File: src/rtl/baud_ctrl_if.sv
// Config and tick bundle for baud_ctrl. Carries i_cfg_frac only when
// BAUD_CTRL_FRAC_EN is defined.
interface baud_ctrl_if #(
  parameter int DIV_W = 16,
  parameter int OSR   = 16
);
  localparam int FRAC_W = $clog2(OSR);

  logic             i_en;
  logic [DIV_W-1:0] i_cfg_div;
  logic             i_cfg_valid;
`ifdef BAUD_CTRL_FRAC_EN
  logic [FRAC_W-1:0] i_cfg_frac;
`endif
  logic             o_cfg_ready;
  logic             o_cfg_err;
  logic             o_rx_tick;
  logic             o_tx_tick;
  logic [DIV_W-1:0] o_act_div;

  modport master (
    output i_en, i_cfg_div, i_cfg_valid,
`ifdef BAUD_CTRL_FRAC_EN
    output i_cfg_frac,
`endif
    input  o_cfg_ready, o_cfg_err, o_rx_tick, o_tx_tick, o_act_div
  );

  modport slave (
    input  i_en, i_cfg_div, i_cfg_valid,
`ifdef BAUD_CTRL_FRAC_EN
    input  i_cfg_frac,
`endif
    output o_cfg_ready, o_cfg_err, o_rx_tick, o_tx_tick, o_act_div
  );
endinterface

File: src/rtl/baud_ctrl.sv
// Baud tick generator: rx oversample tick and tx bit tick, divisor changes land
// on tx bit boundaries. BAUD_CTRL_FRAC_EN adds a fractional rx-period stretch.
//
// state | meaning
// IDLE  | disabled, counters held at 0, no ticks
// RUN   | ticking, no divisor change pending
// PEND  | ticking, new divisor waiting for the next tx tick
module baud_ctrl #(
  parameter int DIV_W       = 16,
  parameter int DEFAULT_DIV = 488,
  parameter int OSR         = 16
) (
  input logic        i_clk,
  input logic        i_rst,
  baud_ctrl_if.slave bus
);
  localparam int OS_W = $clog2(OSR);

  typedef enum logic [1:0] {IDLE, RUN, PEND} state_t;

  state_t           state;
  logic [DIV_W-1:0] act_div;
  logic [DIV_W-1:0] pend_div;
  logic [DIV_W-1:0] rx_cnt;
  logic [DIV_W-1:0] rx_last;
  logic [OS_W-1:0]  os_cnt;
  logic             rx_tick;
  logic             tx_tick;
  logic             cfg_err;
  logic             cfg_ready;
  logic             xfer;
  logic             acc;
  logic             rej;
  logic             rx_wrap;
  logic             tx_wrap;
`ifdef BAUD_CTRL_FRAC_EN
  logic [OS_W-1:0]  act_frac;
  logic [OS_W-1:0]  pend_frac;
`endif

  always_comb begin
    xfer = bus.i_cfg_valid & cfg_ready;
    acc  = xfer && (bus.i_cfg_div >= DIV_W'(2));
    rej  = xfer & ~acc;
`ifdef BAUD_CTRL_FRAC_EN
    // the first act_frac rx ticks of each bit run one clock longer
    rx_last = act_div - DIV_W'(1) + DIV_W'(os_cnt < act_frac);
`else
    rx_last = act_div - DIV_W'(1);
`endif
    rx_wrap = (rx_cnt == rx_last);
    tx_wrap = rx_wrap && (os_cnt == OS_W'(OSR - 1));
  end

  always_ff @(posedge i_clk or posedge i_rst) begin
    if (i_rst) begin
      state     <= IDLE;
      act_div   <= DIV_W'(DEFAULT_DIV);
      pend_div  <= '0;
      rx_cnt    <= '0;
      os_cnt    <= '0;
      rx_tick   <= 1'b0;
      tx_tick   <= 1'b0;
      cfg_err   <= 1'b0;
      cfg_ready <= 1'b1;
`ifdef BAUD_CTRL_FRAC_EN
      act_frac  <= '0;
      pend_frac <= '0;
`endif
    end else begin
      cfg_err <= rej;
      if (!bus.i_en) begin
        state     <= IDLE;
        rx_cnt    <= '0;
        os_cnt    <= '0;
        rx_tick   <= 1'b0;
        tx_tick   <= 1'b0;
        cfg_ready <= 1'b1;
        if (state == PEND) begin
          act_div <= pend_div;
`ifdef BAUD_CTRL_FRAC_EN
          act_frac <= pend_frac;
`endif
        end else if (acc) begin
          act_div <= bus.i_cfg_div;
`ifdef BAUD_CTRL_FRAC_EN
          act_frac <= bus.i_cfg_frac;
`endif
        end
      end else begin
        rx_tick <= rx_wrap;
        tx_tick <= tx_wrap;
        if (rx_wrap) begin
          rx_cnt <= '0;
          os_cnt <= tx_wrap ? '0 : os_cnt + OS_W'(1);
        end else begin
          rx_cnt <= rx_cnt + DIV_W'(1);
        end

        case (state)
          IDLE: begin
            state     <= RUN;
            cfg_ready <= 1'b1;
            if (acc) begin
              act_div <= bus.i_cfg_div;
`ifdef BAUD_CTRL_FRAC_EN
              act_frac <= bus.i_cfg_frac;
`endif
            end
          end
          RUN: begin
            if (acc) begin
              // a request landing on a tx tick waits for the following boundary
              pend_div  <= bus.i_cfg_div;
`ifdef BAUD_CTRL_FRAC_EN
              pend_frac <= bus.i_cfg_frac;
`endif
              state     <= PEND;
              cfg_ready <= 1'b0;
            end else begin
              cfg_ready <= 1'b1;
            end
          end
          PEND: begin
            if (tx_wrap) begin
              act_div   <= pend_div;
`ifdef BAUD_CTRL_FRAC_EN
              act_frac  <= pend_frac;
`endif
              state     <= RUN;
              cfg_ready <= 1'b1;
            end else begin
              cfg_ready <= 1'b0;
            end
          end
          default: begin
            state     <= IDLE;
            cfg_ready <= 1'b1;
          end
        endcase
      end
    end
  end

  assign bus.o_cfg_ready = cfg_ready;
  assign bus.o_cfg_err   = cfg_err;
  assign bus.o_rx_tick   = rx_tick;
  assign bus.o_tx_tick   = tx_tick;
  assign bus.o_act_div   = act_div;
endmodule

File: src/flat_wrapper.sv
// flat-port wrapper written by rule: the top's interface ports become plain ports
module baud_ctrl_flat 
#(
  parameter int DIV_W       = 16,
  parameter int DEFAULT_DIV = 488,
  parameter int OSR         = 16
)
  (i_clk, i_rst, bus_i_en, bus_i_cfg_div, bus_i_cfg_valid, bus_o_cfg_ready, bus_o_cfg_err, bus_o_rx_tick, bus_o_tx_tick, bus_o_act_div);
  baud_ctrl_if #(.DIV_W(DIV_W), .OSR(OSR)) bus_i ();
  input logic i_clk;
  input logic i_rst;
  input wire logic [$bits(bus_i.i_en)-1:0] bus_i_en;
  input wire logic [$bits(bus_i.i_cfg_div)-1:0] bus_i_cfg_div;
  input wire logic [$bits(bus_i.i_cfg_valid)-1:0] bus_i_cfg_valid;
  output wire logic [$bits(bus_i.o_cfg_ready)-1:0] bus_o_cfg_ready;
  output wire logic [$bits(bus_i.o_cfg_err)-1:0] bus_o_cfg_err;
  output wire logic [$bits(bus_i.o_rx_tick)-1:0] bus_o_rx_tick;
  output wire logic [$bits(bus_i.o_tx_tick)-1:0] bus_o_tx_tick;
  output wire logic [$bits(bus_i.o_act_div)-1:0] bus_o_act_div;
  assign bus_i.i_en = bus_i_en;
  assign bus_i.i_cfg_div = bus_i_cfg_div;
  assign bus_i.i_cfg_valid = bus_i_cfg_valid;
  assign bus_o_cfg_ready = bus_i.o_cfg_ready;
  assign bus_o_cfg_err = bus_i.o_cfg_err;
  assign bus_o_rx_tick = bus_i.o_rx_tick;
  assign bus_o_tx_tick = bus_i.o_tx_tick;
  assign bus_o_act_div = bus_i.o_act_div;
  baud_ctrl #(.DIV_W(DIV_W), .DEFAULT_DIV(DEFAULT_DIV), .OSR(OSR)) u_core (.i_clk(i_clk), .i_rst(i_rst), .bus(bus_i));
endmodule
File: config.mk
export PLATFORM = asap7
export DESIGN_NAME = baud_ctrl_flat
export DESIGN_NICKNAME = d
export VERILOG_FILES = /design/src/rtl/baud_ctrl_if.sv /design/src/rtl/baud_ctrl.sv /design/src/flat_wrapper.sv
export SDC_FILE = /design/constraint.sdc
export NUM_CORES = 1
export LEC_CHECK = 0
export BUFFER_PORTS_ARGS = -buffer_cell BUFx2_ASAP7_75t_R
export CELL_PAD_IN_SITES_DETAIL_PLACEMENT = 1
export CELL_PAD_IN_SITES_GLOBAL_PLACEMENT = 1
export CORE_ASPECT_RATIO = 0.75
export CORE_MARGIN = 3
export CORE_UTILIZATION = 44
export CORNER = BC
export CTS_CLUSTER_DIAMETER = 15
export CTS_CLUSTER_SIZE = 28
export DETAILED_ROUTE_END_ITERATION = 16
export PLACE_DENSITY = 0.88
export SYNTH_ARGS = -nofsm -noshare
export SYNTH_HDL_FRONTEND = slang
export SYNTH_SLANG_ARGS = --single-unit
File: constraint.sdc
# times in ps, capacitances in fF
create_clock -name i_clk -period 250 [get_ports i_clk]
set_input_delay 50 -clock i_clk [delete_from_list [all_inputs] [get_ports i_clk]]
set_output_delay 50 -clock i_clk [all_outputs]
set_load 3 [all_outputs]
After elaboration in Yosys (flattened, before gate mapping)
Index checks and enable logic that the tools add are counted.
{ "op_classes": {"n_addsub": 3, "mux": 20, "bitwise": 3, "eq_ne": 8, "n_reduce_logical": 6, "order_cmp": 1} }
{ "ops": {"columns": ["cell", "n"], "rows": [
  ["two-way mux 16 bit", 6],
  ["case mux 16 bit (2 select lines)", 1],
  ["adder 16 x 1 -> 16 bit (second input constant)", 1],
  ["equality test 16 bit", 1],
  ["greater-or-equal comparator 16 x 2 -> 1 bit (second input constant)", 1],
  ["subtractor 16 x 1 -> 16 bit (second input constant)", 1],
  ["two-way mux 4 bit", 3],
  ["two-way mux 2 bit", 3],
  ["!= test 3 x 2 -> 1 bit (second input constant)", 2],
  ["case mux 2 bit (3 select lines)", 1],
  ["two-way mux 1 bit", 5],
  ["adder 4 x 1 -> 4 bit (second input constant)", 1],
  ["equality test 4 bit (second input constant)", 1],
  ["AND reduction 2 bit", 2],
  ["!= test 3 x 1 -> 1 bit (second input constant)", 1],
  ["AND reduction 3 bit", 1],
  ["AND 1 bit", 2],
  ["equality test 2 x 1 -> 1 bit (second input constant)", 1],
  ["equality test 2 bit (second input constant)", 1],
  ["logical AND 1 bit", 2],
  ["logical NOT 2 bit", 1],
  ["!= test 2 x 1 -> 1 bit (second input constant)", 1],
  ["case mux 1 bit (2 select lines)", 1],
  ["NOT 1 bit", 1]
]} }
{ "totals": {"regBits": 58} }

Depth between registers and ports, before layout
Gate-level depths: netlist (run 1).
{ "depth": {"word_depth": 6, "depth_mapped": 11, "depth_no_buf": 7} }

Least setup slack after synthesis (run 1)
No wires, ideal clock.
{ "synth_path": {"kind": "register to register", "start": "register u_core.act_div[3], in the netlist u_core.bus.o_act_div[3]", "end": "register u_core.cfg_ready, in the netlist u_core.bus.o_cfg_ready", "stages_incl_launch_ff": 10, "arrival_ps": 266.6, "path_slack_ps": -31.7, "path_cell_list": "DFFASRHQNx1 -> AND5x2 -> BUFx6f -> AND3x2 -> XOR2x2 -> OR4x1 -> OR4x1 -> BUFx6f -> OR5x1 -> AOI21x1"} }
{ "synth_via": {"elab_chain_cells": 6} }
{ "synth_lines": {"columns": ["element", "line_no", "source"], "rows": [
  ["start, declared", "baud_ctrl.sv:22", "logic [DIV_W-1:0] act_div;"],
  ["start signal, assigned", "baud_ctrl.sv:58", "act_div <= DIV_W'(DEFAULT_DIV);"],
  ["start signal, assigned", "baud_ctrl.sv:80", "act_div <= pend_div;"],
  ["start signal, assigned", "baud_ctrl.sv:85", "act_div <= bus.i_cfg_div;"],
  ["subtractor 16 x 1 -> 16 bit", "baud_ctrl.sv:49", "rx_last = act_div - DIV_W'(1);"],
  ["equality test 16 bit", "baud_ctrl.sv:51", "rx_wrap = (rx_cnt == rx_last);"],
  ["logical AND 1 bit", "baud_ctrl.sv:52", "tx_wrap = rx_wrap && (os_cnt == OS_W'(OSR - 1));"],
  ["two-way mux 1 bit", "baud_ctrl.sv:125", "if (tx_wrap) begin"],
  ["case mux 1 bit (2 select lines)", "baud_ctrl.sv:100", "case (state)"],
  ["two-way mux 1 bit", "baud_ctrl.sv:72", "if (!bus.i_en) begin"],
  ["end signal, assigned", "baud_ctrl.sv:78", "cfg_ready <= 1'b1;"],
  ["end signal, assigned", "baud_ctrl.sv:103", "cfg_ready <= 1'b1;"],
  ["end signal, assigned", "baud_ctrl.sv:131", "cfg_ready <= 1'b1;"],
  ["end, declared", "baud_ctrl.sv:30", "logic cfg_ready;"]
]} }
Every way passes these cells.
A chain may end at the register's enable or synchronous reset.

Final worst setup path (run 1)
{ "layout_path": {"start": "register u_core.act_div[0], in the netlist u_core.bus.o_act_div[0]", "end": "register u_core.cfg_ready, in the netlist u_core.bus.o_cfg_ready"} }
Same word-level chain as after synthesis.

==> flow_summary.yaml, run 1 <==
status:
  status: "finished, violations left"
  violations: "setup timing"
die:
  row_count: 34
  start_util_pct: 45.8
  die-area_um2: 291
  coreArea_um2: 116
  io_pins: 40
  die_h_um: 15.5
  die_w_um: 18.7
place:
  port_buffers: 39
  placed_area_um2: 63.1
  place_hpwl_um: 1020
  place.gp.congestion: 0.548
timing:
  drv_slew: 0
  worstMarginPinSlew_ps: 92.6
  slew_headroom_pct: 71.1
  clock_skew_ps: 2.68
  whs_ps: 14.4
  rsz0062_at_grt: "yes"
  finalHoldViolCount: 0
  setup_ws_ps: -19.9
  min_period_ps: 270
  finalSetupViolations: 38
  fin_crit_sh_pct: 108
  fmax_ghz: 3.71
  finalSetupTns_ps: -423
setup_path:
  crit_type: "reg2reg"
  crit_family: "simple AND/OR/NAND/NOR gates"
  slowest_delay_ps: 46
  critPathSlowestCell: "DFFASRHQNx1"
  cp.arrival_ps: 302
  crit_required_ps: 282
  endpoint_kind: "register"
  critPathLaunchType: "register"
  path_buf_inv: 0
  crit_chain: "AND5x2, AND4x1, XNOR2x2, OR4x1, OR4x2, OR5x1, AOI21x1"
  cp_max_fo: 5
power:
  p_int_w: 0.000897
  seq_power_share_pct: 31.3
  p_leak_nw: 35.7
  pwr-share-comb_pct: 47.2
  switching_power_w: 0.000527
  vdd_drop_max_v: 0.00554
  p_clk_share_pct: 21.4
  p_sw_share_pct: 37.0
  power_density_nw_per_um2: 21200
cells_and_area:
  fin_util_pct: 57.8
  antennaDiodeCount: 0
  drive_above_1_share_pct: 40.3
  final_area_um2: 67.3
  syn_to_final_growth_pct: 26.1
  final_cell_mix: "58 x DFFASRHQNx1, 58 x TIEHIx1, 50 x BUFx3"
  nets: 529
global_route:
  grt_max_degree: 35
  grtUsageTotal_pct: 5.79
  grt_remaining_overflow: 0
  first_global_vias: 4028
  grt_pass1_wl_um: 2140
drt:
  drtIter0Drc: 52
  drt_first_pass_iters: 3
  routed_wl_um: 1390
  route.detailed.drc: 0
  wl_per_cell_um: 2.39
  ant_nets: 0
  vias: 3974
  via_per_inst: 6.83
clocking:
  cts_root_buffer: "BUFx4"
  numCtsBuffers: 9
  clk_latency_ps: 46
  cts.sinks: 58
  clk_path_buf_depth: 2
  path_clk_slew_ps: 16
  cts_tree: "built"
  htreeDepth: 3
synth:
  yosys-top-cells-area: "DFFASRHQNx1 41%, NOR2x1 6.9%, AND3x1 4.4%"
  synthCells: 360
  ys_warn_count: 1
  yosysSeqAreaShare_pct: 41.2
  synth_area_um2: 53.4
  syn_avg_cell_area_um2: 0.148
  yosys_register_bits: 58
  synth.top_cell.area_share_pct: 41.2
  ys_types: 41
  synth_top_area_cell: "DFFASRHQNx1"
run:
  cap_viol_max_count: 0
hold_path:
  min_path_type: "in2reg"
## Yosys cell counts (all sizes together)
master / instances
XOR2: 14
AND5: 6
OAI22: 1
OAI21: 4
OR3: 7
NOR3: 2
AND3: 29
AO21: 21
DFFASRHQN: 58
OR2: 5
AO22: 17
OA211: 1
TIEHI: 1
AND2: 6
NAND2: 26
AO211: 3
AO31: 4
OA21: 17
AND4: 9
AO221: 1
BUF: 18
OR5: 3
NAND3: 1
NOR2: 42
AOI211: 3
AOI21: 3
INV: 33
OR4: 8
OA222: 1
AOI221: 1
XNOR2: 15
## registers in the layout (all words and copies together) (netlist names)
signal and flops:
u_core.bus.o_tx_tick 1, u_core.state 2, u_core.bus.o_rx_tick 1, u_core.bus.o_cfg_err 1
u_core.pend_div 16, u_core.bus.o_cfg_ready 1, u_core.os_cnt 4, u_core.bus.o_act_div 16
u_core.rx_cnt 16
## final timing paths
check,startpoint,endpoint,slack [ps],cells after the start
setup / recovery,u_core.bus.o_act_div[0]$_DFFE_PP0P_,u_core.bus.o_cfg_ready$_DFF_PP1_,-20,7
min in group asynchronous,i_rst,u_core.bus.o_act_div[13]$_DFFE_PP0P_,20,2
setup reg to reg,u_core.bus.o_act_div[0]$_DFFE_PP0P_,u_core.bus.o_cfg_ready$_DFF_PP1_,-20,7
hold reg to reg,u_core.bus.o_cfg_ready$_DFF_PP1_,u_core.bus.o_cfg_err$_DFF_PP0_,49,2
max in group asynchronous,i_rst,u_core.os_cnt[1]$_DFFE_PP0P_,165,3
hold / removal,bus_i_cfg_valid,u_core.bus.o_cfg_err$_DFF_PP0_,14,2
## final cells by class
type                    count  area [um^2]
inverters                  33         1.46
tie cells                  58         2.54
fillers                   825         49.2
flip-flops and latches     58         22.0
clock buffers              13         1.63
multi-input cells         253         29.2
clock inverters             3        0.233
well taps                  68         1.98
repair buffers             96         8.24
## power groups by stage
stage	registers (W)	clock network, W	logic [W]
after floorplan	0.000463	0	0.000468
after global placement	0.000450	0	0.000630
after detailed placement	0.000452	0	0.000642
after CTS	0.000446	0.000309	0.000665
after global routing	0.000450	0.000320	0.000699
final	0.000446	0.000305	0.000672
## worst reg2reg max path: stages (launching register included)
cell and delay (ps):
DFFASRHQNx1 46, AND5x2 38, AND4x1 31, XNOR2x2 27, OR4x1 26, OR4x2 37
OR5x1 39, AOI21x1 12
## kinds of logic (layout without fill, tap and decap cells)
kind of cell           Yosys count  after routing  synth area share, %
buffers and inverters           51            145                 5.90
XOR/XNOR                        29             29                 8.77
AO/OA/AOI/OAI                   77             78                 18.2
AND/OR/NAND/NOR                144            146                 25.8
other                            1             58               0.0819
flip-flops                      58             58                 41.2
## timing repair
action | 4_1_cts | 5_1_grt
gates resized for setup | 8 | 7
pin swaps | 20 | 24
endpoints found under the setup margin | 36 | 39
setup buffers | 12 | 2
endpoints found under the hold margin | 0 | 0
hold buffers | 0 | 0
gates cloned | 2 | 1
## metal layers
metal	track usage (%)	wire length (um)	up-vias
M5	1.60	43	0
M4	2.94	169	24
M6	0	0	0
M2	12.1	498	2250
M3	11.6	679	214
M7	0	0	-
M1	-	-	1486
## per-stage QoR
stage | total power, W | std cells | setup slack [ps]
after floorplan | 0.000930 | 417 | -21.5
after CTS | 0.00142 | 579 | -17.9
after detailed placement | 0.00109 | 549 | -18.7
final | 0.00142 | 582 | -19.9
after global placement | 0.00108 | 549 | -10.0
after global routing | 0.00147 | 582 | -23.2
Note: power is estimated with default switching activity, not from simulation.
==> run 2, diff against run 1 <==
CAP_MARGIN = 0   (was default)
HOLD_SLACK_MARGIN = 15.0   (was default)
SKIP_CTS_REPAIR_TIMING = 1   (was default)
==> flow_summary.yaml, run 2 (synthesized netlist as in run 1, its figures left out) <==
status:
  status: "finished, violations left"
  violations: "setup timing"
setup_path:
  crit_type: "reg2reg"
  rrSetupSlack_ps: -23
  endpoint_kind: "register"
  timing.rr.end: "u_core.state[1]$_DFFE_PP0P_"
  cp_max_fo: 7
  rr_worst_depth: 8
  crit_chain: "AND5x2, BUFx6f, AND3x4, XOR2x2, OR4x1, OR4x2, OR5x1, AO21x2"
  crit_required_ps: 293
  cp.arrival_ps: 315
  critPathLaunchType: "register"
  slowest_delay_ps: 45
  critPathSlowestCell: "DFFASRHQNx1"
  r2r_start: "u_core.bus.o_act_div[0]$_DFFE_PP0P_"
place:
  placed_area_um2: 63.1
  place_hpwl_um: 1020
  post-place-ws_ps: -18.7
  port_buffers: 39
  place.gp.congestion: 0.548
  placed_cells: 549
cells_and_area:
  drive_above_1_share_pct: 40.0
  final_area_um2: 67.0
  fillerInstances: 830
  final_cell_mix: "58 x DFFASRHQNx1, 58 x TIEHIx1, 50 x BUFx3"
  syn_to_final_growth_pct: 25.5
  layoutNonFillerInstCount: 581
  nets: 528
  multi_input_area_um2: 29.0
  antennaDiodeCount: 0
  ff_latch_area_um2: 22.0
run:
  cap_viol_max_count: 0
drt:
  vias: 4010
  routed_wl_um: 1370
  route.detailed.drc: 0
  drtIter0Drc: 70
  ant_nets: 0
  wl_per_cell_um: 2.35
  drt_first_pass_iters: 3
  via_per_inst: 6.90
timing:
  setup_ws_ps: -22.7
  fin_crit_sh_pct: 109
  finalSetupTns_ps: -503
  finalHoldViolCount: 0
  whs_ps: 18.1
  worstMarginPinSlew_ps: 93.9
  rsz0062_at_grt: "yes"
  fmax_ghz: 3.67
  min_period_ps: 273
  slew_headroom_pct: 70.6
  drv_slew: 0
  clock_skew_ps: 2.41
  finalSetupViolations: 38
hold_path:
  min_path_type: "in2async"
power:
  p_leak_nw: 35.2
  power_density_nw_per_um2: 21200
  vdd_drop_max_v: 0.00486
clocking:
  path_clk_slew_ps: 16
  clk_path_buf_depth: 2
  htreeDepth: 3
  cts_tree: "built"
  clk_latency_ps: 46
  numCtsBuffers: 9
  cts_root_buffer: "BUFx4"
  cts.sinks: 58
global_route:
  first_global_vias: 3895
  grtUsageTotal_pct: 5.48
  grt_pass1_wl_um: 2040
  grt_remaining_overflow: 0
  grt_max_degree: 35
die:
  coreArea_um2: 116
  row_count: 34
  die-area_um2: 291
  start_util_pct: 45.8
  die_w_um: 18.7
  io_pins: 40
  die_h_um: 15.5
## run 2: metrics by stage
stage | total power (W) | util, %
2_1_floorplan | 0.000930 | -
3_3_place_gp | 0.00108 | 54.1
3_5_place_dp | 0.00109 | 54.1
4_1_cts | 0.00140 | 55.7
5_1_grt | 0.00147 | 57.5
6_report | 0.00142 | 57.5
## run 2: layout make-up
class	count	area share [%]
Tie cell	58	3.79
Tap cell	68	2.96
Clock buffer	13	2.44
Timing Repair Buffer	96	12.2
Sequential cell	58	32.8
Clock inverter	3	0.348
Multi-Input combinational cell	252	43.3
Inverter	33	2.18
## run 2: report_power, final
part | switching (W) | internal (W)
Combinational | 0.000319 | 0.000352
Clock | 0.000138 | 0.000168
Sequential | 0.0000699 | 0.000376
Total | 0.000527 | 0.000896
## run 2: worst max path at each step
stage,from,end,cells past startpoint
floorplan,u_core.bus.o_act_div[3]$_DFFE_PP1P_,u_core.bus.o_cfg_ready$_DFF_PP1_,9
global placement,u_core.bus.o_act_div[1]$_DFFE_PP0P_,u_core.bus.o_cfg_ready$_DFF_PP1_,8
detailed placement,u_core.bus.o_act_div[4]$_DFFE_PP0P_,u_core.state[1]$_DFFE_PP0P_,8
CTS,u_core.bus.o_act_div[4]$_DFFE_PP0P_,u_core.bus.o_cfg_ready$_DFF_PP1_,7
global route,u_core.bus.o_act_div[0]$_DFFE_PP0P_,u_core.state[1]$_DFFE_PP0P_,7
finish,u_core.bus.o_act_div[0]$_DFFE_PP0P_,u_core.state[1]$_DFFE_PP0P_,8
## run 2: metal layers
metal | share of wire, % | wire [um] | track usage (%)
M6 | 0 | 0 | 0
M3 | 48 | 658 | 10.8
M2 | 37 | 503 | 11.5
M7 | 0 | 0 | 0
M5 | 3.3 | 45 | 1.60
M4 | 12 | 159 | 2.82
## run 2: worst max-delay path: cells and delay by family, from the launching register on
kind,cells,cell delay [ps]
XOR/XNOR,1,20
AO/OA/AOI/OAI,1,21
buffers and inverters,1,19
AND/OR/NAND/NOR,5,161
flip-flops,1,45
==> run 3, diff against run 2 <==
ABC_CLOCK_PERIOD_IN_PS = 250   (was default)
BUFFER_PORTS_ARGS = -buffer_cell BUFx4_ASAP7_75t_R   (was -buffer_cell BUFx2_ASAP7_75t_R)
==> flow_summary.yaml, run 3 (synthesized netlist as in run 1, its figures left out) <==
timing:
  min_period_ps: 269
  worstMarginPinSlew_ps: 147
  slew_headroom_pct: 53.9
  finalSetupViolations: 35
  drv_slew: 0
  fmax_ghz: 3.72
  finalHoldViolCount: 0
  rsz0062_at_grt: "yes"
  clock_skew_ps: 3.59
  fin_crit_sh_pct: 107
  setup_ws_ps: -18.5
clocking:
  clk_path_buf_depth: 2
  htreeDepth: 3
  path_clk_slew_ps: 17
  cts_root_buffer: "BUFx4"
  numCtsBuffers: 9
  clk_latency_ps: 47
  cts_tree: "built"
  cts.sinks: 58
die:
  die_w_um: 18.7
  start_util_pct: 45.8
  io_pins: 40
  row_count: 34
  die_h_um: 15.5
  die-area_um2: 291
  coreArea_um2: 116
setup_path:
  rrSetupSlack_ps: -19
  cp.arrival_ps: 302
  crit_required_ps: 283
  critPathLaunchType: "register"
  rr_worst_depth: 7
  crit_type: "reg2reg"
  cp-startpoint: "u_core.bus.o_act_div[9]$_DFFE_PP0P_"
  timing.rr.end: "u_core.bus.o_cfg_ready$_DFF_PP1_"
  crit_path_end: "u_core.bus.o_cfg_ready$_DFF_PP1_"
  cp_max_fo: 5
  endpoint_kind: "register"
  r2r_start: "u_core.bus.o_act_div[9]$_DFFE_PP0P_"
cells_and_area:
  final_area_um2: 68.3
  drive_above_1_share_pct: 39.6
  fin_util_pct: 58.6
  syn_to_final_growth_pct: 28.0
  ff_latch_area_um2: 22.0
  antennaDiodeCount: 0
  nets: 528
  final_cell_mix: "58 x DFFASRHQNx1, 58 x TIEHIx1, 49 x BUFx3"
  layoutNonFillerInstCount: 581
  fillerInstances: 830
  multi_input_area_um2: 29.0
drt:
  wl_per_cell_um: 2.29
  drt_first_pass_iters: 3
  vias: 4008
  dr_wl_m4_um: 156
  drtIter0Drc: 83
  routed_wl_um: 1330
  wirelength_m2_um: 522
  via_per_inst: 6.90
  route.detailed.drc: 0
  ant_nets: 0
  wl_m3_um: 619
place:
  port_buffers: 39
  placed_cells: 552
  place_hpwl_um: 1010
  place.gp.congestion: 0.555
  placed_area_um2: 64.5
  post-place-ws_ps: -15.0
power:
  p_clk_share_pct: 21.8
  p_int_w: 0.000916
  vdd_drop_max_v: 0.00497
  p_sw_share_pct: 36.8
  power_density_nw_per_um2: 21200
  pwr-share-comb_pct: 47.3
  seq_power_share_pct: 30.9
  p_leak_nw: 36.7
  switching_power_w: 0.000534
status:
  violations: "setup timing"
  status: "finished, violations left"
global_route:
  grt_max_degree: 35
  first_global_vias: 3837
  grt_pass1_wl_um: 2020
  grtUsageTotal_pct: 5.43
  grt_remaining_overflow: 0
run:
  cap_viol_max_count: 0
hold_path:
  min_path_type: "in2reg"
-- run 3: cell types whose count changed in the layout (fill, tap and decap cells not counted), sizes merged --
cell  before  now
BUF      109  108
INV       36   37
-- run 3: worst min path at each step --
stage / from / end / slack, ps / depth (start not counted)
finish: bus_i_cfg_valid / u_core.bus.o_cfg_err$_DFF_PP0_ / 18 / 2
CTS: bus_i_cfg_valid / u_core.bus.o_cfg_err$_DFF_PP0_ / 16 / 2
floorplan: u_core.pend_div[0]$_DFFE_PP0P_ / u_core.pend_div[0]$_DFFE_PP0P_ / 48 / 2
global placement: u_core.bus.o_cfg_ready$_DFF_PP1_ / u_core.bus.o_cfg_err$_DFF_PP0_ / 48 / 2
detailed placement: u_core.bus.o_cfg_ready$_DFF_PP1_ / u_core.bus.o_cfg_err$_DFF_PP0_ / 47 / 2
global route: bus_i_cfg_valid / u_core.bus.o_cfg_err$_DFF_PP0_ / 16 / 2
-- run 3: per-stage QoR --
step / total power (W) / hold WS, ps / setup TNS [ps]
2_1_floorplan: 0.000930 / 48.4 / -461
3_5_place_dp: 0.00112 / 47.0 / -350
4_1_cts: 0.00144 / 16.3 / -481
6_report: 0.00145 / 17.8 / -347
5_1_grt: 0.00150 / 16.0 / -535
3_3_place_gp: 0.00111 / 47.6 / -198
-- run 3: cell type report --
| class | instances | area share (%) |
|---|---|---|
| tie cells | 58 | 3.71 |
| inverters | 33 | 2.11 |
| multi-input cells | 252 | 42.5 |
| repair buffers | 96 | 13.8 |
| clock inverters | 4 | 0.534 |
| well taps | 68 | 2.90 |
| flip-flops and latches | 58 | 32.2 |
| clock buffers | 12 | 2.28 |
-- run 3: routing by layer --
layer | track usage (%) | share of wire, % | up-vias
M7 | 0 | 0 | -
M6 | 0 | 0 | 0
M5 | 1.33 | 2.6 | 0
M4 | 2.86 | 12 | 23
M3 | 10.3 | 46 | 214
M2 | 12.1 | 39 | 2288
M1 | - | - | 1483
-- run 3: critical path, cell delays in order, from the launching register on --
cell and delay, ps:
DFFASRHQNx1 55, AND5x1 35, AND4x1 27, XNOR2x2 28
AO221x1 24, OR4x2 35, OR5x1 36, AOI21x1 11
-- run 3: power groups by stage --
stage	logic (W)	clock network, W	registers (W)
3_3_place_gp	0.000656	0	0.000452
6_report	0.000686	0.000316	0.000448
4_1_cts	0.000670	0.000320	0.000448
2_1_floorplan	0.000468	0	0.000463
3_5_place_dp	0.000667	0	0.000454
5_1_grt	0.000715	0.000332	0.000453
